This design was run with a modified .lib file in place of the original IHP SG13G2 PDK's. Gate delays, capacitances and power were changed (see the excerpt below), so these are not the results of the original IHP SG13G2. The PDK's .lef, .gds and wire RC files are unchanged.

### src/rtl/pipeline_hazard_ctrl.sv
// pipeline_hazard_ctrl
//   Central stall/flush controller for a 5-stage RISC-V pipeline. It decides
//   each cycle whether the PC advances, whether IF/ID loads, holds or takes a
//   bubble, and whether ID/EX takes a bubble. It arbitrates between load-use
//   hazards, EX-stage redirects, instruction-memory wait and an external halt.
//   A redirect that cannot be taken immediately is parked and replayed later.
//   Two saturating performance counters are maintained.
//
// Ports
//   clk, rst                 clock, synchronous active-high reset
//   id_rs1/id_rs2            source registers of the instruction in ID
//   id_uses_rs1/id_uses_rs2  ID instruction really reads rs1/rs2
//   ex_rd                    destination register of the instruction in EX
//   ex_mem_read              EX instruction is a load
//   ex_reg_write             EX instruction writes rd
//   ex_redirect              EX resolved a taken branch/jump
//   ex_redirect_target       redirect PC
//   imem_ready               instruction memory delivers a fetch this cycle
//   ext_halt                 debug/host halt request (level)
//   pc_en                    PC write enable
//   pc_sel_redirect          PC next = pc_redirect_target (else PC+4)
//   pc_redirect_target       redirect PC to load
//   if_id_en                 IF/ID load enable (0 = hold)
//   if_id_flush              IF/ID loads a bubble (overrides if_id_en)
//   id_ex_flush              ID/EX loads a bubble
//   ctrl_state               0=RUN, 1=REDIR_PEND, 2=HALT
//   stall_cycles             saturating count of cycles with pc_en=0
//   flush_events             saturating count of accepted redirects

module pipeline_hazard_ctrl #(
  parameter int unsigned XLEN  = 32,
  parameter int unsigned REGW  = 5,
  parameter int unsigned CNT_W = 32
) (
  input  logic             clk,
  input  logic             rst,
  input  logic [REGW-1:0]  id_rs1,
  input  logic [REGW-1:0]  id_rs2,
  input  logic             id_uses_rs1,
  input  logic             id_uses_rs2,
  input  logic [REGW-1:0]  ex_rd,
  input  logic             ex_mem_read,
  input  logic             ex_reg_write,
  input  logic             ex_redirect,
  input  logic [XLEN-1:0]  ex_redirect_target,
  input  logic             imem_ready,
  input  logic             ext_halt,
  output logic             pc_en,
  output logic             pc_sel_redirect,
  output logic [XLEN-1:0]  pc_redirect_target,
  output logic             if_id_en,
  output logic             if_id_flush,
  output logic             id_ex_flush,
  output logic [1:0]       ctrl_state,
  output logic [CNT_W-1:0] stall_cycles,
  output logic [CNT_W-1:0] flush_events
);

  typedef enum logic [1:0] {
    ST_RUN        = 2'd0,
    ST_REDIR_PEND = 2'd1,
    ST_HALT       = 2'd2
  } state_e;

  state_e            state_q, state_d;
  logic              pend_valid_q, pend_valid_d;
  logic [XLEN-1:0]   pend_target_q, pend_target_d;
  logic [CNT_W-1:0]  stall_cycles_q, flush_events_q;
  logic              redirect_acc;
  logic              lu;

  localparam logic [CNT_W-1:0] CNT_ONE = {{(CNT_W-1){1'b0}}, 1'b1};

  assign lu = ex_mem_read & ex_reg_write & (ex_rd != '0) &
              ((id_uses_rs1 & (id_rs1 == ex_rd)) |
               (id_uses_rs2 & (id_rs2 == ex_rd)));

  always_comb begin
    pc_en              = 1'b1;
    pc_sel_redirect    = 1'b0;
    pc_redirect_target = '0;
    if_id_en           = 1'b1;
    if_id_flush        = 1'b0;
    id_ex_flush        = 1'b0;
    state_d            = state_q;
    pend_valid_d       = pend_valid_q;
    pend_target_d      = pend_target_q;
    redirect_acc       = 1'b0;

    if (rst) begin
      pc_en       = 1'b0;
      if_id_en    = 1'b0;
      if_id_flush = 1'b1;
      id_ex_flush = 1'b1;
    end else begin
      unique case (state_q)
        ST_RUN: begin
          if (ex_redirect) begin
            redirect_acc = 1'b1;
            if_id_flush  = 1'b1;
            id_ex_flush  = 1'b1;
            if (imem_ready) begin
              pc_sel_redirect    = 1'b1;
              pc_redirect_target = ex_redirect_target;
            end else begin
              pc_en         = 1'b0;
              pend_valid_d  = 1'b1;
              pend_target_d = ex_redirect_target;
              state_d       = ST_REDIR_PEND;
            end
          end else if (lu) begin
            // Hold IF/ID rather than bubble it, even if imem is not ready.
            pc_en       = 1'b0;
            if_id_en    = 1'b0;
            id_ex_flush = 1'b1;
          end else if (!imem_ready) begin
            pc_en       = 1'b0;
            if_id_flush = 1'b1;
          end
          if (!ex_redirect && ext_halt) state_d = ST_HALT;
        end

        ST_REDIR_PEND: begin
          if_id_flush = 1'b1;
          id_ex_flush = 1'b1;
          if (ex_redirect) begin
            redirect_acc  = 1'b1;
            pend_target_d = ex_redirect_target;
          end
          if (imem_ready) begin
            // A redirect arriving on the replay cycle is newer than the
            // parked one, so it is the one that gets replayed.
            pc_sel_redirect    = 1'b1;
            pc_redirect_target = ex_redirect ? ex_redirect_target : pend_target_q;
            pend_valid_d       = 1'b0;
            state_d            = ST_RUN;
          end else begin
            pc_en = 1'b0;
          end
        end

        ST_HALT: begin
          pc_en       = 1'b0;
          if_id_en    = 1'b0;
          id_ex_flush = 1'b1;
          if (ex_redirect) begin
            redirect_acc  = 1'b1;
            pend_valid_d  = 1'b1;
            pend_target_d = ex_redirect_target;
            if_id_flush   = 1'b1;
          end
          if (!ext_halt) begin
            state_d = (pend_valid_q || ex_redirect) ? ST_REDIR_PEND : ST_RUN;
          end
        end

        default: state_d = ST_RUN;
      endcase
    end
  end

  always_ff @(posedge clk) begin
    if (rst) begin
      state_q        <= ST_RUN;
      pend_valid_q   <= 1'b0;
      pend_target_q  <= '0;
      stall_cycles_q <= '0;
      flush_events_q <= '0;
    end else begin
      state_q       <= state_d;
      pend_valid_q  <= pend_valid_d;
      pend_target_q <= pend_target_d;
      if (!pc_en && (stall_cycles_q != '1)) begin
        stall_cycles_q <= stall_cycles_q + CNT_ONE;
      end
      if (redirect_acc && (flush_events_q != '1)) begin
        flush_events_q <= flush_events_q + CNT_ONE;
      end
    end
  end

  assign ctrl_state   = state_q;
  assign stall_cycles = stall_cycles_q;
  assign flush_events = flush_events_q;

endmodule

### config.mk
export PLATFORM = ihp-sg13g2
export DESIGN_NAME = pipeline_hazard_ctrl
export DESIGN_NICKNAME = d
export VERILOG_FILES = /design/src/rtl/pipeline_hazard_ctrl.sv
export SDC_FILE = /design/constraint.sdc
export NUM_CORES = 1
export LEC_CHECK = 0
export ABC_AREA = 1
export BUFFER_PORTS_ARGS = -buffer_cell sg13g2_buf_4
export CORE_MARGIN = 20
export CORE_UTILIZATION = 59
export DETAILED_ROUTE_END_ITERATION = 12
export LIB_FILES = /design/modified/sg13g2_stdcell_typ_1p20V_25C.lib
export PLACE_DENSITY = 0.87
export SLEW_MARGIN = 20
export SYNTH_ARGS = -nofsm -noshare
export SYNTH_HDL_FRONTEND = slang
export SYNTH_SLANG_ARGS = --single-unit
### constraint.sdc
create_clock -name clk -period 4.3 [get_ports clk]
set_clock_uncertainty 0.2 [all_clocks]
set_input_delay 0.43 -clock clk [delete_from_list [all_inputs] [get_ports clk]]
set_output_delay 0.43 -clock clk [all_outputs]
set_load 0.01 [all_outputs]
### ihp-sg13g2_excerpts/config.mk
# Some lines of ihp-sg13g2/config.mk
# The design's config.mk overrides what is set with ?=.
export DONT_USE_CELLS += \
sg13g2_lgcp_1 \
sg13g2_sighold \
sg13g2_slgcp_1 \
sg13g2_dfrbp_2
export CORE_MARGIN ?= 17.5
export PLACE_DENSITY ?= 0.65
export MIN_ROUTING_LAYER    ?= Metal2
export MAX_ROUTING_LAYER    ?= Metal5
### ihp-sg13g2_excerpts/tech.lef
# Some lines of ihp-sg13g2/lef/sg13g2_tech.lef
LAYER Metal2
  TYPE ROUTING ;
  DIRECTION VERTICAL ;
  PITCH 0.48 ;
  WIDTH 0.20 ;
END Metal2
LAYER Metal3
  TYPE ROUTING ;
  DIRECTION HORIZONTAL ;
  PITCH 0.42 ;
  WIDTH 0.20 ;
END Metal3
LAYER Metal4
  TYPE ROUTING ;
  DIRECTION VERTICAL ;
  PITCH 0.48 ;
  WIDTH 0.20 ;
END Metal4
LAYER Metal5
  TYPE ROUTING ;
  DIRECTION HORIZONTAL ;
  PITCH 0.42 ;
  WIDTH 0.20 ;
END Metal5
# Some lines of ihp-sg13g2/lef/sg13g2_stdcell.lef
SITE CoreSite
  CLASS CORE ;
  SIZE 0.48 BY 3.78 ;
END CoreSite
### ihp-sg13g2_excerpts/setRC.tcl
# Some lines of ihp-sg13g2/setRC.tcl
# kohm/um and pF/um, for estimates until the routed wires are extracted.
set_layer_rc -layer Metal2 -resistance 2.53519E-03 -capacitance 1.69121E-04
set_layer_rc -layer Metal3 -resistance 1.54329E-03 -capacitance 1.82832E-04
set_layer_rc -layer Metal4 -resistance 6.31424E-04 -capacitance 1.66454E-04
set_layer_rc -layer Metal5 -resistance 6.84051E-04 -capacitance 8.57431E-05
set_wire_rc -signal -resistance 2.07259E-03 -capacitance 1.73072E-04
set_wire_rc -clock -resistance 2.48603E-03 -capacitance 1.44812E-04
### ihp-sg13g2_excerpts/modified/cells.lib
/* modified .lib: these are not the original PDK's values */
/* Excerpt of the modified library that the flow read. It holds, for a selection of cell families,
   the type with the most instances after synthesis of run 1. It also covers part of the worst setup
   path after synthesis of run 1. Some of that path's arcs have their delay table, with only the
   index points near the path's slews and loads. Further tables are examples, with their first few
   index points only. Other cells, attributes and tables are omitted. */
/* /design/modified/sg13g2_stdcell_typ_1p20V_25C.lib (modified) */
library (sg13g2_stdcell_typ_1p20V_25C) {
  delay_model : table_lookup;
  capacitive_load_unit (1,pf);
  leakage_power_unit : "1pW";
  time_unit : "1ns";
  voltage_unit : "1V";
  nom_voltage : 1.2;
  power_lut_template (POWER_7x7ds1) {
    variable_1 : input_transition_time;
    variable_2 : total_output_net_capacitance;
  }
  lu_table_template (TIMING_DELAY_7x7ds1) {
    variable_1 : input_net_transition;
    variable_2 : total_output_net_capacitance;
  }
  power_lut_template (passive_POWER_7x1ds1) {
    variable_1 : input_transition_time;
  }
  cell (sg13g2_a21oi_1) {
    area : 9.072;
    cell_leakage_power : 160.268;
    pin (Y) {
      direction : "output";
      function : "!((A1*A2)+B1)";
      timing () {
        related_pin : "A1";
        timing_sense : negative_unate;
        timing_type : combinational;
        cell_rise (TIMING_DELAY_7x7ds1) {
          index_1 ("0.0186, 0.0966, 0.174");
          index_2 ("0.001, 0.0234");
          values ( \
            "0.0450338, 0.171555", \
            "0.0697419, 0.202716", \
            "0.0832671, 0.228914" \
          );
        }
      }
      internal_power () {
        related_pin : "B1";
        rise_power (POWER_7x7ds1) {
          index_1 ("0.0186, 0.0966");
          index_2 ("0.001, 0.0234, 0.039");
          values ( \
            "0.00163154, 0.00195706, 0.00192703", \
            "0.00158829, 0.00177601, 0.00181095" \
          );
        }
      }
    }
    pin (A1) {
      direction : "input";
      capacitance : 0.00259197;
    }
    pin (A2) {
      direction : "input";
      capacitance : 0.00262256;
    }
    pin (B1) {
      direction : "input";
      capacitance : 0.00247533;
    }
  }
  cell (sg13g2_and2_1) {
    area : 9.072;
    cell_leakage_power : 282.101;
    pin (X) {
      direction : "output";
      function : "(A*B)";
      timing () {
        related_pin : "A";
        timing_sense : positive_unate;
        timing_type : combinational;
        cell_rise (TIMING_DELAY_7x7ds1) {
          index_1 ("0.0186, 0.0966, 0.174");
          index_2 ("0.001, 0.0234");
          values ( \
            "0.0490601, 0.0999607", \
            "0.0728805, 0.124501", \
            "0.0885121, 0.140744" \
          );
        }
      }
    }
    pin (A) {
      direction : "input";
      capacitance : 0.00244086;
    }
    pin (B) {
      direction : "input";
      capacitance : 0.00243468;
    }
  }
  cell (sg13g2_buf_1) {
    area : 7.2576;
    cell_leakage_power : 177.61;
    pin (X) {
      direction : "output";
      function : "A";
      timing () {
        related_pin : "A";
        timing_sense : positive_unate;
        timing_type : combinational;
        cell_fall (TIMING_DELAY_7x7ds1) {
          index_1 ("0.0186, 0.0966, 0.174");
          index_2 ("0.001, 0.0234");
          values ( \
            "0.0447936, 0.0917073", \
            "0.0726591, 0.120816", \
            "0.0896079, 0.138944" \
          );
        }
      }
    }
    pin (A) {
      direction : "input";
      capacitance : 0.00172018;
    }
  }
  cell (sg13g2_dfrbpq_1) {
    area : 48.9888;
    cell_leakage_power : 913.824;
    pin (Q) {
      direction : "output";
      function : "IQ";
      timing () {
        related_pin : "CLK";
        timing_sense : non_unate;
        timing_type : rising_edge;
        cell_rise (TIMING_DELAY_7x7ds1) {
          index_1 ("0.0186, 0.0966, 0.174");
          index_2 ("0.001, 0.0234, 0.039");
          values ( \
            "0.128176, 0.181676, 0.217195", \
            "0.158984, 0.212956, 0.24857", \
            "0.180033, 0.233905, 0.26951" \
          );
        }
      }
    }
    pin (CLK) {
      direction : "input";
      capacitance : 0.00288047;
      internal_power () {
        rise_power (passive_POWER_7x1ds1) {
          index_1 ("0.0186, 0.0966, 0.174");
          values ( \
            "0.0106049, 0.0102341, 0.0102594" \
          );
        }
      }
    }
    pin (D) {
      direction : "input";
      capacitance : 0.0014764;
    }
    pin (RESET_B) {
      direction : "input";
      capacitance : 0.00529013;
    }
    ff (IQ,IQN) {
      clear : "RESET_B'";
      clocked_on : "CLK";
      next_state : "D";
    }
  }
  cell (sg13g2_inv_1) {
    area : 5.4432;
    cell_leakage_power : 111.516;
    pin (Y) {
      direction : "output";
      function : "!(A)";
      timing () {
        related_pin : "A";
        timing_sense : negative_unate;
        timing_type : combinational;
        cell_fall (TIMING_DELAY_7x7ds1) {
          index_1 ("0.0186, 0.0966, 0.174");
          index_2 ("0.001, 0.0234");
          values ( \
            "0.0212757, 0.0771986", \
            "0.0424621, 0.1261", \
            "0.0539353, 0.162528" \
          );
        }
      }
    }
    pin (A) {
      direction : "input";
      capacitance : 0.0026954;
    }
  }
  cell (sg13g2_nand2_1) {
    area : 7.2576;
    cell_leakage_power : 168.178;
    pin (Y) {
      direction : "output";
      function : "!(A*B)";
      timing () {
        related_pin : "B";
        timing_sense : negative_unate;
        timing_type : combinational;
        cell_rise (TIMING_DELAY_7x7ds1) {
          index_1 ("0.0186, 0.0966");
          index_2 ("0.001, 0.0234");
          values ( \
            "0.0296566, 0.101065", \
            "0.058505, 0.14949" \
          );
        }
      }
    }
    pin (A) {
      direction : "input";
      capacitance : 0.00274163;
    }
    pin (B) {
      direction : "input";
      capacitance : 0.00282921;
    }
  }
  cell (sg13g2_nor2_1) {
    area : 7.2576;
    cell_leakage_power : 126.044;
    pin (Y) {
      direction : "output";
      function : "!(A+B)";
      internal_power () {
        related_pin : "B";
        rise_power (POWER_7x7ds1) {
          index_1 ("0.0186, 0.0966");
          index_2 ("0.001, 0.0234");
          values ( \
            "0.0013741, 0.00163111", \
            "0.00132278, 0.0014753" \
          );
        }
      }
    }
    pin (A) {
      direction : "input";
      capacitance : 0.00331434;
    }
    pin (B) {
      direction : "input";
      capacitance : 0.00318178;
    }
  }
  cell (sg13g2_nor3_1) {
    area : 9.072;
    pin (Y) {
      direction : "output";
      function : "!(A+B+C)";
      timing () {
        related_pin : "C";
        timing_sense : negative_unate;
        timing_type : combinational;
        cell_rise (TIMING_DELAY_7x7ds1) {
          index_1 ("0.0186, 0.0966, 0.174");
          index_2 ("0.001, 0.0234");
          values ( \
            "0.0467245, 0.217518", \
            "0.0679388, 0.242522", \
            "0.081938, 0.2683" \
          );
        }
      }
    }
    pin (A) {
      direction : "input";
      capacitance : 0.00328197;
    }
    pin (B) {
      direction : "input";
      capacitance : 0.00329426;
    }
    pin (C) {
      direction : "input";
      capacitance : 0.00315965;
    }
  }
  cell (sg13g2_o21ai_1) {
    area : 9.072;
    cell_leakage_power : 121.574;
    pin (Y) {
      direction : "output";
      function : "!((A1+A2)*B1)";
      timing () {
        related_pin : "A1";
        timing_sense : negative_unate;
        timing_type : combinational;
        cell_rise (TIMING_DELAY_7x7ds1) {
          index_1 ("0.0186, 0.0966, 0.174");
          index_2 ("0.001, 0.0234");
          values ( \
            "0.0621626, 0.207973", \
            "0.0886739, 0.23811", \
            "0.105912, 0.263901" \
          );
        }
      }
    }
    pin (A1) {
      direction : "input";
      capacitance : 0.00286582;
    }
    pin (A2) {
      direction : "input";
      capacitance : 0.00283951;
    }
    pin (B1) {
      direction : "input";
      capacitance : 0.00272819;
    }
  }
  cell (sg13g2_tiehi) {
    area : 7.2576;
    cell_leakage_power : 102.777;
    pin (L_HI) {
      direction : "output";
      function : "1";
    }
  }
  cell (sg13g2_xnor2_1) {
    area : 14.5152;
    cell_leakage_power : 331.104;
    pin (Y) {
      direction : "output";
      function : "!(A^B)";
      timing () {
        related_pin : "A";
        timing_sense : non_unate;
        timing_type : combinational;
        cell_rise (TIMING_DELAY_7x7ds1) {
          index_1 ("0.0186, 0.0966, 0.174");
          index_2 ("0.001, 0.0234, 0.039");
          values ( \
            "0.041341, 0.141675, 0.210024", \
            "0.0622727, 0.166123, 0.234748", \
            "0.0752759, 0.187239, 0.256457" \
          );
        }
      }
    }
    pin (A) {
      direction : "input";
      capacitance : 0.00466609;
    }
    pin (B) {
      direction : "input";
      capacitance : 0.0042233;
    }
  }
}
Results with the modified .lib:
**Yosys cells after proc, flatten, opt, wreduce, memory -nomap -nowiden**

Cells that the tools add are included.

- Word-level logic and storage cells: 86
- Register bits: 99

- Reduce and logical (&&, ||, !) cells: 15
- Bitwise logic cells: 6
- Add/subtract/negate cells: 2
- Equal/unequal tests: 13
- Muxes and demuxes: 45

Operators by type and width:

| cell | number |
|---|---|
| $mux W32 | 7 |
| $pmux W32 S2 | 2 |
| $add A32 B1 Y32 const B | 2 |
| $ne A32 B32 Y1 const B | 2 |
| $mux W1 | 24 |
| $eq A5 B5 Y1 | 2 |
| $mux W2 | 5 |
| $ne A2 B2 Y1 const B | 5 |
| $pmux W1 S3 | 3 |
| $ne A3 B3 Y1 const B | 2 |
| $pmux W1 S2 | 3 |
| $pmux W2 S3 | 1 |
| $and A1 B1 Y1 | 5 |
| $reduce_and A5 Y1 | 1 |
| $reduce_bool A5 Y1 | 1 |
| $reduce_and A4 Y1 | 1 |
| $logic_and A1 B1 Y1 | 3 |
| $reduce_and A3 Y1 | 1 |
| $reduce_bool A3 Y1 | 1 |
| $reduce_or A3 Y1 | 1 |
| $eq A2 B1 Y1 const B | 1 |
| $eq A2 B2 Y1 const B | 1 |
| $logic_not A1 Y1 | 2 |
| $logic_not A2 Y1 | 1 |
| 4 further kinds | 4 |

**Longest topological paths before layout**

Gate-level depths: netlist of run 1.

- Depth after elaboration: 10
- Mapped depth: 16
- Gate-level depth less buffers: 16

**Worst setup path after synthesis of run 1**

OpenSTA, ideal clock, no wires.

- Kind: input to register
- Start: input ex_rd[3]
- End: register stall_cycles_q[18] (netlist: stall_cycles[18])
- Cell stages on the path: 15
- Arrival: 1,743 ps
- Buffers on the path: 1
- Required time: 3,996 ps
- Setup slack: 2,253 ps
- Setup time: 104 ps
- Cell sequence: buf_1 nand2_1 nand4_1 nor4_1 nor2_1 nor4_1 nor3_1 nor2_1 inv_1 nor2_1 and2_1 nand2_1 nor2_1 nor2_1 nor3_1

- Word-level cells in the longest chain between the ends: 10
- Elaborated cells on any way between the ends: 14
- Those cells by class: eq/ne: 2; mux: 4; bitwise: 5; reduce/logical: 3

Ends and longest elaborated chain:

| item | RTL line | source |
|---|---|---|
| from (decl) | 41 | `input logic [REGW-1:0] ex_rd,` |
| $eq A5 B5 Y1, on equally long branches | 75, 76 |  |
| $and A1 B1 Y1, on equally long branches | 75, 76 |  |
| $or A1 B1 Y1 | 75 | `((id_uses_rs1 & (id_rs1 == ex_rd)) \|` |
| $and A1 B1 Y1 * | 74 | `assign lu = ex_mem_read & ex_reg_write & (ex_rd != '0) &` |
| $mux W1 * | 111 | `end else if (lu) begin` |
| $mux W1 * | 98 | `if (ex_redirect) begin` |
| $pmux W1 S3 * | 96 | `unique case (state_q)` |
| $mux W1 * | 90 | `if (rst) begin` |
| named net pc_en | 48 | `output logic pc_en,` |
| $logic_not A1 Y1 * | 173 | `if (!pc_en && (stall_cycles_q != '1)) begin` |
| $logic_and A1 B1 Y1 * | 173 |  |
| to (signal assigned) | 174 | `stall_cycles_q <= stall_cycles_q + CNT_ONE;` |
| to (decl) | 68 | `logic [CNT_W-1:0] stall_cycles_q, flush_events_q;` |

Mark *: on every way through the listed nets, which the timed path passes. The rest lies on a longest branch.
A chain may end at the register's enable or synchronous reset.

**Final worst setup path of run 1**

- Start: register flush_events_q[0] (netlist: flush_events[0])
- End: register flush_events_q[13] (netlist: flush_events[13])

- Word-level cells in the longest chain between the ends: 2
- Elaborated cells on any way between the ends: 3
- Those cells by class: add/sub: 1; eq/ne: 1; reduce/logical: 1

Ends and longest elaborated chain:

| item | RTL line | source |
|---|---|---|
| from (decl) | 68 |  |
| from (signal assigned) | 177 | `flush_events_q <= flush_events_q + CNT_ONE;` |
| parallel branches: the longest is 2 deep, another holds $add A32 B1 Y32 | -- |  |

Several ways; the timed one is not identified.

**Cells and area after synthesis of run 1, for the excerpt's cell types**

Cells by type:

| cell | number | area (µm²) |
|---|---|---|
| nor2_1 | 184 | 1,335.4 |
| a21oi_1 | 130 | 1,179.4 |
| inv_1 | 106 | 577.0 |
| dfrbpq_1 | 99 | 4,849.9 |
| nor3_1 | 59 | 535.2 |
| buf_1 | 47 | 341.1 |
| o21ai_1 | 40 | 362.9 |
| nand2_1 | 34 | 246.8 |
| and2_1 | 15 | 136.1 |
| xnor2_1 | 9 | 130.6 |
| tiehi | 1 | 7.3 |
| other types (18) | 110 | 1,190.8 |
| total | 834 | 10,892.4 |

**Slew, load and delay along the worst setup path after synthesis of run 1**

OpenSTA, ideal clock, no wires.

- Kind: input to register
- Input arrival: 0.4300 ns

Arc by arc:

| cell | arc | transitions | slew at the input (ns) | load capacitance (pF) | cell delay (ns) | arrival at the output (ns) |
|---|---|---|---|---|---|---|
| buf_1 | A->X | fall->fall | 0.0000 | 0.0139 | 0.0651 | 0.4951 |
| nand2_1 | B->Y | fall->rise | 0.0440 | 0.0030 | 0.0459 | 0.5410 |
| nand4_1 | C->Y | rise->fall | 0.0344 | 0.0030 | 0.1123 | 0.6533 |
| nor4_1 | D->Y | fall->rise | 0.0834 | 0.0033 | 0.1013 | 0.7546 |
| nor2_1 | A->Y | rise->fall | 0.1053 | 0.0061 | 0.0594 | 0.8140 |
| nor4_1 | D->Y | fall->rise | 0.0390 | 0.0065 | 0.1222 | 0.9362 |
| nor3_1 | C->Y | rise->fall | 0.1457 | 0.0158 | 0.0951 | 1.0312 |
| nor2_1 | B->Y | fall->rise | 0.0675 | 0.0217 | 0.1524 | 1.1836 |
| inv_1 | A->Y | rise->fall | 0.1662 | 0.0222 | 0.1530 | 1.3365 |
| nor2_1 | B->Y | fall->rise | 0.1100 | 0.0090 | 0.0964 | 1.4330 |
| and2_1 | A->X | rise->rise | 0.0894 | 0.0093 | 0.0898 | 1.5227 |
| nand2_1 | A->Y | rise->fall | 0.0388 | 0.0058 | 0.0638 | 1.5865 |
| nor2_1 | B->Y | fall->rise | 0.0568 | 0.0066 | 0.0688 | 1.6554 |
| nor2_1 | B->Y | rise->fall | 0.0666 | 0.0031 | 0.0350 | 1.6904 |
| nor3_1 | C->Y | fall->rise | 0.0263 | 0.0015 | 0.0524 | 1.7428 |

- Arrival: 1.7428 ns
- Required time: 3.9962 ns
- Setup slack: 2.2535 ns

Results with the modified .lib:
==> out/metrics.yaml, run 1 <==
synthesis:
  synth_cells: 834
  synth_flop_cell: "dfrbpq_1"
  yosys.cell_types.count: 29
  synth.most_common_cell: "nor2_1"
  synth_seq_cells: 99
  ys_seq_area_frac: 0.4453
  yosysTopAreaCell: "dfrbpq_1"
  yosys_warnings: 1
  yosys.area.top_type_share: 0.4453
  yosys-top-cells-count: "nor2_1, a21oi_1, inv_1"
  syn_area_sq_um: 10890
  synth_area_leaders: "dfrbpq_1, nor2_1, a21oi_1"
  syn_area_per_cell_sq_um: 13.06
die:
  tap_cells: 0
  die_height_um: 175.9
  die-area_sq_um: 30930
  ioPinCount: 159
  rows: 35
  fp.dieW_um: 175.9
  coreArea_sq_um: 17910
  start_util: 0.6083
worst_setup_path:
  cp_num_cells: 15
  rr_startpoint: "flush_events[0]$_SDFFE_PP0P_"
  cp_cell_sequence: "and3_2, nand3_1, nor3_2, nand3_1, nor3_2, nand3_1, nor3_2, nand3_1, nor3_2, nor2_2, buf_1, inv_4, buf_1, nand2_1, a21oi_1"
  cp.required_ns: 4.25
  r2r_cells: 15
  regToRegEndpoint: "flush_events[13]$_SDFFE_PP0P_"
  reg2reg_slack_ns: 1.67
  cp.buffers_inverters: 3
  endpoint: "flush_events[13]$_SDFFE_PP0P_"
  crit_fanout: 8
  cp.arrival_ns: 2.58
  cp_slowest_cell: "nand3_1"
  endpoint_kind: "flip-flop"
  startpoint_type: "flip-flop"
  crit_family: "simple AND/OR/NAND/NOR gates"
  critPathKind: "flip-flop to flip-flop"
  startpoint: "flush_events[0]$_SDFFE_PP0P_"
  max_stage_delay_ns: 0.23
job:
  maxCapViolCount: 0
place:
  port_buffers: 158
  placed_cells: 1103
  gp_congestion: 0.5514
  pre_cts_slack_ns: 1.814
  hpwl_mm: 19.21
clock_network:
  cts_resized: 0
  cts.sinks: 99
  htreeDepth: 4
  postCtsSetupBuffers: 0
  cts_root_buffer: "buf_4"
  clk_pin_slew_ns: 0.03
  clock_latency_ns: 0.25
  hold_buffers: 0
  cts_tree: "built"
  cts_max_path_buffers: 2
  cts_buffers: 17
sta:
  fin_crit_sh: 0.6117
  finalWorstSetupSlack_ns: 1.670
  fmax_mhz: 380.2
  setup_viol: 0
  drv_fanout: 1
  finalSetupTns_ns: 0
  maxSlewHeadroom: 0.8956
  rsz0062_at_grt: "false"
  hold_viol: 0
  period_minus_slack_ns: 2.630
  final-max-slew-violation-count: 0
  tightest_slew_ns: 0.2619
detailed_routing:
  first_pass_iters: 5
  drt_iter0_drc: 351
  vias: 6158
  drc: 0
  via_per_inst: 5.435
  finalWirelength_mm: 23.41
  ant_nets: 0
  route.detailed.wl_per_inst_um: 20.66
grt:
  grt_max_degree: 17
  grt_antenna_before_repair: 0
  overflow: 0
  grt_pass1_vias: 6048
  grt_pass1_wl_mm: 37.32
  track_usage: 0.1027
hold_path:
  hp-class: "flip-flop to flip-flop"
run_status:
  outcome: "finished, violations left"
  violations: "max-fanout violations"
power_and_ir_drop:
  swShare: 0.1896
  power_mw: 2.094
  switchingPower_uw: 396.9
  seqPwrFrac: 0.608
  p_clk_frac: 0.277
  pwr-share-comb: 0.115
  ir_drop_v: 0.003117
  p_leak_nw: 501.2
  p_per_area_nw_per_um2: 144.0
  intPower_mw: 1.696
finish:
  nets: 1178
  diodes: 0
  area_growth_pct: 33.49
  layout-drive-gt1-share: 0.1765
  fin_cells: 1133
-- logic make-up after synthesis --
kind of cell,synth area share
compound gates,0.1781
flops,0.4453
xor+xnor,0.01466
simple gates,0.2712
other cells,0.0006663
buf+inv,0.09012
-- layout by cell type, fill, tap and decap left out, types with 8 or more instances in the layout --
cell type    n
nor2_1     184
o21ai_1     40
xnor2_1      9
nand3_1     18
nor3_1      59
nor2b_1     18
nor4_1       8
tiehi       99
buf_4      172
buf_8       16
and2_1      15
nand2_1     34
dfrbpq_1    99
inv_1      106
a21oi_1    130
buf_1       63
a22oi_1     33
-- how the worst min path moves through the flow --
| stage | startpoint | to | slack [ns] | depth (start not counted) |
|---|---|---|---|---|
| finish | flush_events[4]$_SDFFE_PP0P_ | flush_events[4]$_SDFFE_PP0P_ | 0.05 | 2 |
| global placement | flush_events[4]$_SDFFE_PP0P_ | flush_events[4]$_SDFFE_PP0P_ | 0.04 | 2 |
| floorplan | pend_valid_q$_SDFFE_PP0P_ | pend_valid_q$_SDFFE_PP0P_ | 0.03 | 2 |
| global route | flush_events[4]$_SDFFE_PP0P_ | flush_events[4]$_SDFFE_PP0P_ | 0.07 | 2 |
| CTS | flush_events[4]$_SDFFE_PP0P_ | flush_events[4]$_SDFFE_PP0P_ | 0.05 | 2 |
| detailed placement | flush_events[6]$_SDFFE_PP0P_ | flush_events[6]$_SDFFE_PP0P_ | 0.05 | 2 |
-- metal layers --
metal   routed length, um  vias to the layer above  track usage
Metal2              13340                     2691       0.2818
Metal5                  0                        -            0
Metal3               9430                      150       0.1456
Metal1                  -                     3317            -
Metal4                640                        0            0
-- final cells by class --
type                            instances  area (sq um)
Clock buffer                           30         580.6
Fill cell                             799          3366
Inverter                              107         587.9
Multi-Input combinational cell        577          5055
Sequential cell                        99          4850
Tie cell                               99         718.5
Timing Repair Buffer                  221          2751
-- metrics by stage --
step | cell area [sq um] | utilization | hold slack, ns
after detailed placement | 13960 | 0.7796 | 0.04666
after floorplan | 11600 | - | 0.03435
final | 14540 | 0.8121 | 0.05053
after CTS | 14540 | 0.8121 | 0.05415
after global placement | 13960 | 0.7796 | 0.03824
after global routing | 14540 | 0.8121 | 0.06522
-- state kept, by name (all words and copies together), names as in the netlist --
name / flops
stall_cycles: 32
pend_valid_q: 1
ctrl_state: 2
pend_target_q: 32
flush_events: 32
-- power by group through the flow --
stage,Clock (mW),Sequential (mW),Combinational [mW]
global route,0.627,1.28,0.272
finish,0.580,1.27,0.240
detailed placement,0,1.28,0.235
floorplan,0,1.28,0.144
global placement,0,1.28,0.228
CTS,0.593,1.27,0.237
-- worst min-delay path, delay by kind of cell, from the launching register on --
kind | cells | cell delay (ns)
compound gates | 1 | 0.04
flops | 1 | 0.15
simple gates | 1 | 0.03
(Power assumes the default switching activity.)
==> run 2: changes to the inputs <==
--- a/config.mk
+++ b/config.mk
@@ -8,10 +8,10 @@
 export ABC_AREA = 1
 export BUFFER_PORTS_ARGS = -buffer_cell sg13g2_buf_4
 export CORE_MARGIN = 20
-export CORE_UTILIZATION = 59
+export CORE_UTILIZATION = 50
 export DETAILED_ROUTE_END_ITERATION = 12
 export LIB_FILES = /design/modified/sg13g2_stdcell_typ_1p20V_25C.lib
-export PLACE_DENSITY = 0.87
+export PLACE_DENSITY = 0.79
 export SLEW_MARGIN = 20
 export SYNTH_ARGS = -nofsm -noshare
 export SYNTH_HDL_FRONTEND = slang
==> constraint.sdc (replaced) <==
create_clock -name clk -period 2.38 [get_ports clk]
set_clock_uncertainty 0.2 [all_clocks]
set_input_delay 0.238 -clock clk [delete_from_list [all_inputs] [get_ports clk]]
set_output_delay 0.238 -clock clk [all_outputs]
set_load 0.01 [all_outputs]
Results with the modified .lib:
==> run 2 against run 1 <==
  * The run still ends with max-fanout violations unresolved
  * First-iteration DRC count is 14% lower
  * Maximum frequency is 17% higher
  * Utilization is 10 points lower
  * Final area is 3.6% higher
  * Wire length is 1.3% higher
  * Clock power grew to 2.7 times the previous value
  * Largest power group unchanged
==> out/metrics.yaml, run 2 (synthesized netlist as in run 1, its figures left out) <==
die:
  start_util: 0.5147  # was 0.6083
  ioPinCount: 159  # unchanged
  die_height_um: 187.6  # was 175.9 um
  die-area_sq_um: 35200  # was 30930 sq um
  rows: 38  # was 35
  tap_cells: 0  # unchanged
  fp.dieW_um: 187.6  # was 175.9 um
  coreArea_sq_um: 21170  # was 17910 sq um
place:
  placed_area_sq_um: 14020  # was 13960 sq um
  placed_cells: 1111  # was 1103
  port_buffers: 158  # unchanged
  hpwl_mm: 19.29  # was 19.21 mm
  gp_congestion: 0.5683  # was 0.5514
detailed_routing:
  ant_nets: 0  # unchanged
  drc: 0  # unchanged
  vias: 6113  # was 6158
  metal3_length_mm: 10.59  # was 9.430 mm
  via_per_inst: 5.316  # was 5.435
  finalWirelength_mm: 23.71  # was 23.41 mm
  metal4_wirelength_um: 474  # was 640 um
  route.detailed.wl_per_inst_um: 20.62  # was 20.66 um
  drt-metal2-wl_mm: 12.64  # was 13.34 mm
  drt_iter0_drc: 303  # was 351
  first_pass_iters: 4  # was 5
worst_setup_path:
  regToRegEndpoint: "flush_events[14]$_SDFFE_PP0P_"  # was flush_events[13]$_SDFFE_PP0P_
  startpoint: "flush_events[0]$_SDFFE_PP0P_"  # unchanged
  endpoint_kind: "flip-flop"  # unchanged
  cp.required_ns: 2.30  # was 4.25 ns
  critPathKind: "flip-flop to flip-flop"  # unchanged
  crit_fanout: 8  # unchanged
  r2r_cells: 17  # was 15
  endpoint: "flush_events[14]$_SDFFE_PP0P_"  # was flush_events[13]$_SDFFE_PP0P_
  startpoint_type: "flip-flop"  # unchanged
  reg2reg_slack_ns: 0.14  # was 1.67 ns
  rr_startpoint: "flush_events[0]$_SDFFE_PP0P_"  # unchanged
  cp.arrival_ns: 2.16  # was 2.58 ns
clock_network:
  cts_root_buffer: "buf_8"  # was buf_4
  cts_tree: "built"  # unchanged
  clock_latency_ns: 0.22  # was 0.25 ns
  cts_buffers: 17  # unchanged
  cts.sinks: 99  # unchanged
  cts_max_path_buffers: 2  # unchanged
  clk_pin_slew_ns: 0.02  # was 0.03 ns
  htreeDepth: 4  # unchanged
finish:
  nets: 1195  # was 1178
  layout-drive-gt1-share: 0.1791  # was 0.1765
  diodes: 0  # unchanged
  final_common_cell: "nor2_1"  # unchanged
  final_cell_mix: "nor2_1, buf_4, a21oi_1"  # unchanged
  area_growth_pct: 38.26  # was 33.49%
  final_cell_area_sq_um: 15060  # was 14540 sq um
  fin_cells: 1150  # was 1133
grt:
  grt_pass1_vias: 6061  # was 6048
  grt_antenna_before_repair: 0  # unchanged
  overflow: 0  # unchanged
  grt_max_degree: 17  # unchanged
  track_usage: 0.09045  # was 0.1027
  grt_pass1_wl_mm: 37.35  # was 37.32 mm
sta:
  period_minus_slack_ns: 2.241  # was 2.630 ns
  fin_crit_sh: 0.9415  # was 0.6117
  final-max-slew-violation-count: 0  # unchanged
  fmax_mhz: 446.3  # was 380.2 MHz
  setup_viol: 0  # unchanged
  tightest_slew_ns: 0.3420  # was 0.2619 ns
  maxSlewHeadroom: 0.8636  # was 0.8956
  hold_viol: 0  # unchanged
  finalSetupTns_ns: 0  # unchanged
  drv_fanout: 1  # unchanged
hold_path:
  hp-class: "input port to flip-flop"  # was flip-flop to flip-flop
power_and_ir_drop:
  p_per_area_nw_per_um2: 285.4  # was 144.0 nW/um^2
  p_leak_nw: 807.1  # was 501.2 nW
  ir_drop_v: 0.005797  # was 0.003117 V
run_status:
  outcome: "finished, violations left"  # unchanged
  violations: "max-fanout violations"  # unchanged
job:
  maxCapViolCount: 0  # unchanged
run 2: cell types whose count changed in the layout (fill, tap and decap cells not counted), sizes merged:
cell         delta
buf            +15
dlygate4sd3     +2
run 2: worst min-delay path by stage:
stage / from / endpoint / slack (ns) / cells after the start
after detailed placement: flush_events[2]$_SDFFE_PP0P_ / flush_events[2]$_SDFFE_PP0P_ / 0.04 / 2
after floorplan: pend_valid_q$_SDFFE_PP0P_ / pend_valid_q$_SDFFE_PP0P_ / 0.03 / 2
after global routing: imem_ready / ctrl_state[0]$_SDFFE_PP0P_ / 0.03 / 4
after CTS: imem_ready / ctrl_state[0]$_SDFFE_PP0P_ / 0.02 / 4
after global placement: flush_events[4]$_SDFFE_PP0P_ / flush_events[4]$_SDFFE_PP0P_ / 0.04 / 2
final: imem_ready / ctrl_state[0]$_SDFFE_PP0P_ / 0.03 / 4
run 2: power by group:
part | total [mW] | switching [mW] | internal (mW)
Combinational | 0.438 | 0.273 | 0.164
Sequential | 2.31 | 0.0328 | 2.27
Clock | 1.55 | 0.468 | 1.09
run 2: stage by stage:
stage | worst slack [ns] | hold WS, ns | total power [mW] | utilization
final | 0.1392 | 0.02722 | 4.298 | 0.7116
after CTS | 0.05039 | 0.01787 | 4.317 | 0.7082
after global routing | -0.01344 | 0.02911 | 4.454 | 0.7116
after global placement | 0.1223 | 0.03836 | 2.742 | 0.6624
after floorplan | 0.3867 | 0.03435 | 2.570 | -
after detailed placement | 0.06621 | 0.03996 | 2.750 | 0.6624
run 2: layout make-up:
| class | count | area (sq um) |
|---|---|---|
| Tie cell | 99 | 718.5 |
| Inverter | 107 | 587.9 |
| Sequential cell | 99 | 4850 |
| Multi-Input combinational cell | 577 | 5066 |
| Clock buffer | 30 | 938.0 |
| Fill cell | 1082 | 6105 |
| Timing Repair Buffer | 238 | 2901 |
run 2: worst max-delay path: stages (launching register included):
cell and delay (ns):
dfrbpq_1 0.18, and3_2 0.12, nand3_1 0.10, buf_2 0.09, nor3_2 0.10, nand3_1 0.10, buf_2 0.09, nor3_2 0.08
nand3_1 0.19, nor3_2 0.12, nand3_1 0.18, nor3_2 0.10, nor2_2 0.09, buf_2 0.11, buf_1 0.10, nand2_2 0.05
inv_1 0.05, nor3_2 0.07
run 2: metal layers:
layer | part of all wire | up-vias | GRT usage
Metal3 | 0.45 | 104 | 0.1469
Metal4 | 0.020 | 0 | 0
Metal2 | 0.53 | 2664 | 0.2235
Metal5 | 0 | - | 0
Metal1 | - | 3345 | -
run 2: timing repair:
action                     4_1_cts  5_1_grt
setup buffers                    0        7
setup endpoints to repair        0       24
resized for setup                0        3
hold buffers                     2        0
hold endpoints to repair         3        0
==> run 3: changes to the inputs <==
--- a/config.mk
+++ b/config.mk
@@ -9,6 +9,7 @@
 export BUFFER_PORTS_ARGS = -buffer_cell sg13g2_buf_4
 export CORE_MARGIN = 20
 export CORE_UTILIZATION = 50
+export CTS_BUF_LIST = sg13g2_buf_16
 export DETAILED_ROUTE_END_ITERATION = 12
 export LIB_FILES = /design/modified/sg13g2_stdcell_typ_1p20V_25C.lib
 export PLACE_DENSITY = 0.79
Results with the modified .lib:
==> run 3 against run 2 <==
  * The flow still finishes with violations (max-fanout violations)
  * Cell count is 0.26% lower
  * Flip-flop and latch count stayed put
  * Hold slack better by 0.021 ns
  * Die area stayed put
  * Maximum frequency hardly changed
  * Clock-buffer cell count is 13 lower
  * Worst setup slack hardly changed
  * Largest power group unchanged
  * Highest routed layer unchanged
==> out/metrics.yaml, run 3 (synthesized netlist as in run 1, its figures left out) <==
run_status:
  outcome: "finished, violations left"  # unchanged
  violations: "max-fanout violations"  # unchanged
sta:
  fin_crit_sh: 0.9414  # was 0.9415
  setup_viol: 0  # unchanged
  hold_ws_ns: 0.04852  # was 0.02722 ns
  tightest_slew_ns: 0.3412  # was 0.3420 ns
  period_minus_slack_ns: 2.241  # about the same
  final-max-slew-violation-count: 0  # unchanged
  hold_viol: 0  # unchanged
  fmax_mhz: 446.3  # about the same
  finalWorstSetupSlack_ns: 0.1395  # was 0.1392 ns
  drv_fanout: 1  # unchanged
  maxSlewHeadroom: 0.8639  # was 0.8636
die:
  die_height_um: 187.6  # unchanged
  coreArea_sq_um: 21170  # unchanged
  ioPinCount: 159  # unchanged
  rows: 38  # unchanged
  fp.dieW_um: 187.6  # unchanged
  die-area_sq_um: 35200  # unchanged
  start_util: 0.5147  # unchanged
  tap_cells: 0  # unchanged
detailed_routing:
  vias: 6118  # was 6113
  finalWirelength_mm: 23.38  # was 23.71 mm
  drt_iter0_drc: 299  # was 303
  first_pass_iters: 4  # unchanged
  drc: 0  # unchanged
  ant_nets: 0  # unchanged
  route.detailed.wl_per_inst_um: 20.38  # was 20.62 um
  via_per_inst: 5.334  # was 5.316
finish:
  diodes: 0  # unchanged
  nFillCells: 1097  # was 1082
  final_common_cell: "nor2_1"  # unchanged
  final_cell_mix: "nor2_1, buf_4, a21oi_1"  # unchanged
  nets: 1192  # was 1195
  layout-drive-gt1-share: 0.1665  # was 0.1791
  area_growth_pct: 36.98  # was 38.26%
grt:
  grt_antenna_before_repair: 0  # unchanged
  track_usage: 0.08963  # was 0.09045
  grt_pass1_wl_mm: 37.06  # was 37.35 mm
  grt_max_degree: 17  # unchanged
  overflow: 0  # unchanged
  grt_pass1_vias: 6036  # was 6061
hold_path:
  hp-class: "flip-flop to flip-flop"  # was input port to flip-flop
power_and_ir_drop:
  p_clk_frac: 0.340  # was 0.362
  pwr-share-comb: 0.105  # was 0.102
  seqPwrFrac: 0.555  # was 0.537
  p_leak_nw: 815.3  # was 807.1 nW
  ir_drop_v: 0.003188  # was 0.005797 V
  intPower_mw: 3.392  # was 3.523 mW
  switchingPower_uw: 767.1  # was 773.9 uW
  swShare: 0.1844  # was 0.1801
  p_per_area_nw_per_um2: 278.8  # was 285.4 nW/um^2
worst_setup_path:
  cp.required_ns: 2.22  # was 2.30 ns
  cp.arrival_ns: 2.08  # was 2.16 ns
  startpoint_type: "flip-flop"  # unchanged
  critPathKind: "flip-flop to flip-flop"  # unchanged
  crit_fanout: 8  # unchanged
  endpoint_kind: "flip-flop"  # unchanged
place:
  pre_cts_slack_ns: 0.06621  # unchanged
  hpwl_mm: 19.29  # unchanged
  gp_congestion: 0.5683  # unchanged
  port_buffers: 158  # unchanged
clock_network:
  clock_latency_ns: 0.16  # was 0.22 ns
  clk_pin_slew_ns: 0.02  # about the same
  cts_max_path_buffers: 2  # unchanged
  htreeDepth: 4  # unchanged
  cts_tree: "built"  # unchanged
  cts_buffers: 17  # unchanged
  cts_root_buffer: "buf_16"  # was buf_8
  cts.sinks: 99  # unchanged
job:
  maxCapViolCount: 0  # unchanged
[run 3: cell types whose count changed in the layout (fill, tap and decap cells not counted)]
cell / before / now
buf_1: 73 / 72
buf_16: 16 / 17
buf_2: 5 / 4
buf_4: 171 / 158
buf_8: 1 / 0
dlygate4sd3_1: 2 / 1
inv_1: 106 / 119
nor4_1: 7 / 8
nor4_2: 1 / 0
[run 3: critical path, stage by stage, from the launching register on]
cell and delay, ns:
dfrbpq_1 0.18, and3_2 0.12, nand3_1 0.09, buf_2 0.09, nor3_2 0.11, nand3_1 0.11, buf_2 0.09, nor3_2 0.08
nand3_1 0.19, nor3_2 0.12, nand3_1 0.18, nor3_2 0.10, nor2_2 0.09, inv_4 0.05, buf_1 0.13, nor2_1 0.06
nor3_1 0.12
[run 3: path summary, 6_finish.rpt]
kind | slack [ns] | from | depth (start not counted) | end
max | 0.14 | flush_events[0]$_SDFFE_PP0P_ | 16 | flush_events[2]$_SDFFE_PP0P_
min | 0.05 | flush_events[8]$_SDFFE_PP0P_ | 2 | flush_events[8]$_SDFFE_PP0P_
max reg2reg | 0.14 | flush_events[0]$_SDFFE_PP0P_ | 16 | flush_events[2]$_SDFFE_PP0P_
min reg2reg | 0.05 | flush_events[8]$_SDFFE_PP0P_ | 2 | flush_events[8]$_SDFFE_PP0P_
[run 3: power by group through the flow]
stage | Clock [mW] | Combinational, mW | Sequential, mW
final | 1.42 | 0.436 | 2.31
after global routing | 1.51 | 0.497 | 2.31
after CTS | 1.44 | 0.433 | 2.31
after detailed placement | 0 | 0.429 | 2.32
after global placement | 0 | 0.423 | 2.32
after floorplan | 0 | 0.259 | 2.31
[run 3: area by class of cell]
type,instances,area (sq um),area share
multi-input cells,577,5055,0.3388
flip-flops and latches,99,4850,0.3250
repair buffers,235,2869,0.1922
clock buffers,17,771.1,0.05168
tie cells,99,718.5,0.04815
inverters,107,587.9,0.03940
clock inverters,13,70.76,0.004742
[run 3: layer usage]
layer   share of wire  GRT usage  vias to the layer above  routed length, um
Metal5              0          0                        -                  0
Metal4          0.015          0                        0                349
Metal3           0.45     0.1459                       86              10560
Metal2           0.53     0.2209                     2698              12470
Metal1              -          -                     3334                  -
[run 3: repair_timing]
action,in CTS,in global routing
endpoints found under the setup margin,0,19
hold endpoints to repair,1,0
hold buffers,1,0
gates resized for setup,0,2
setup buffers,0,5
[run 3: stage by stage]
| step | util | total power, mW | TNS (ns) | instance area, sq um | std cells |
|---|---|---|---|---|---|
| 6_report | 0.7050 | 4.160 | 0 | 14920 | 1147 |
| 5_1_grt | 0.7050 | 4.315 | -0.002803 | 14920 | 1147 |
| 4_1_cts | 0.7029 | 4.180 | 0 | 14880 | 1142 |
| 3_5_place_dp | 0.6624 | 2.750 | 0 | 14020 | 1111 |
| 3_3_place_gp | 0.6624 | 2.742 | 0 | 14020 | 1111 |
| 2_1_floorplan | - | 2.570 | 0 | 11600 | 932 |
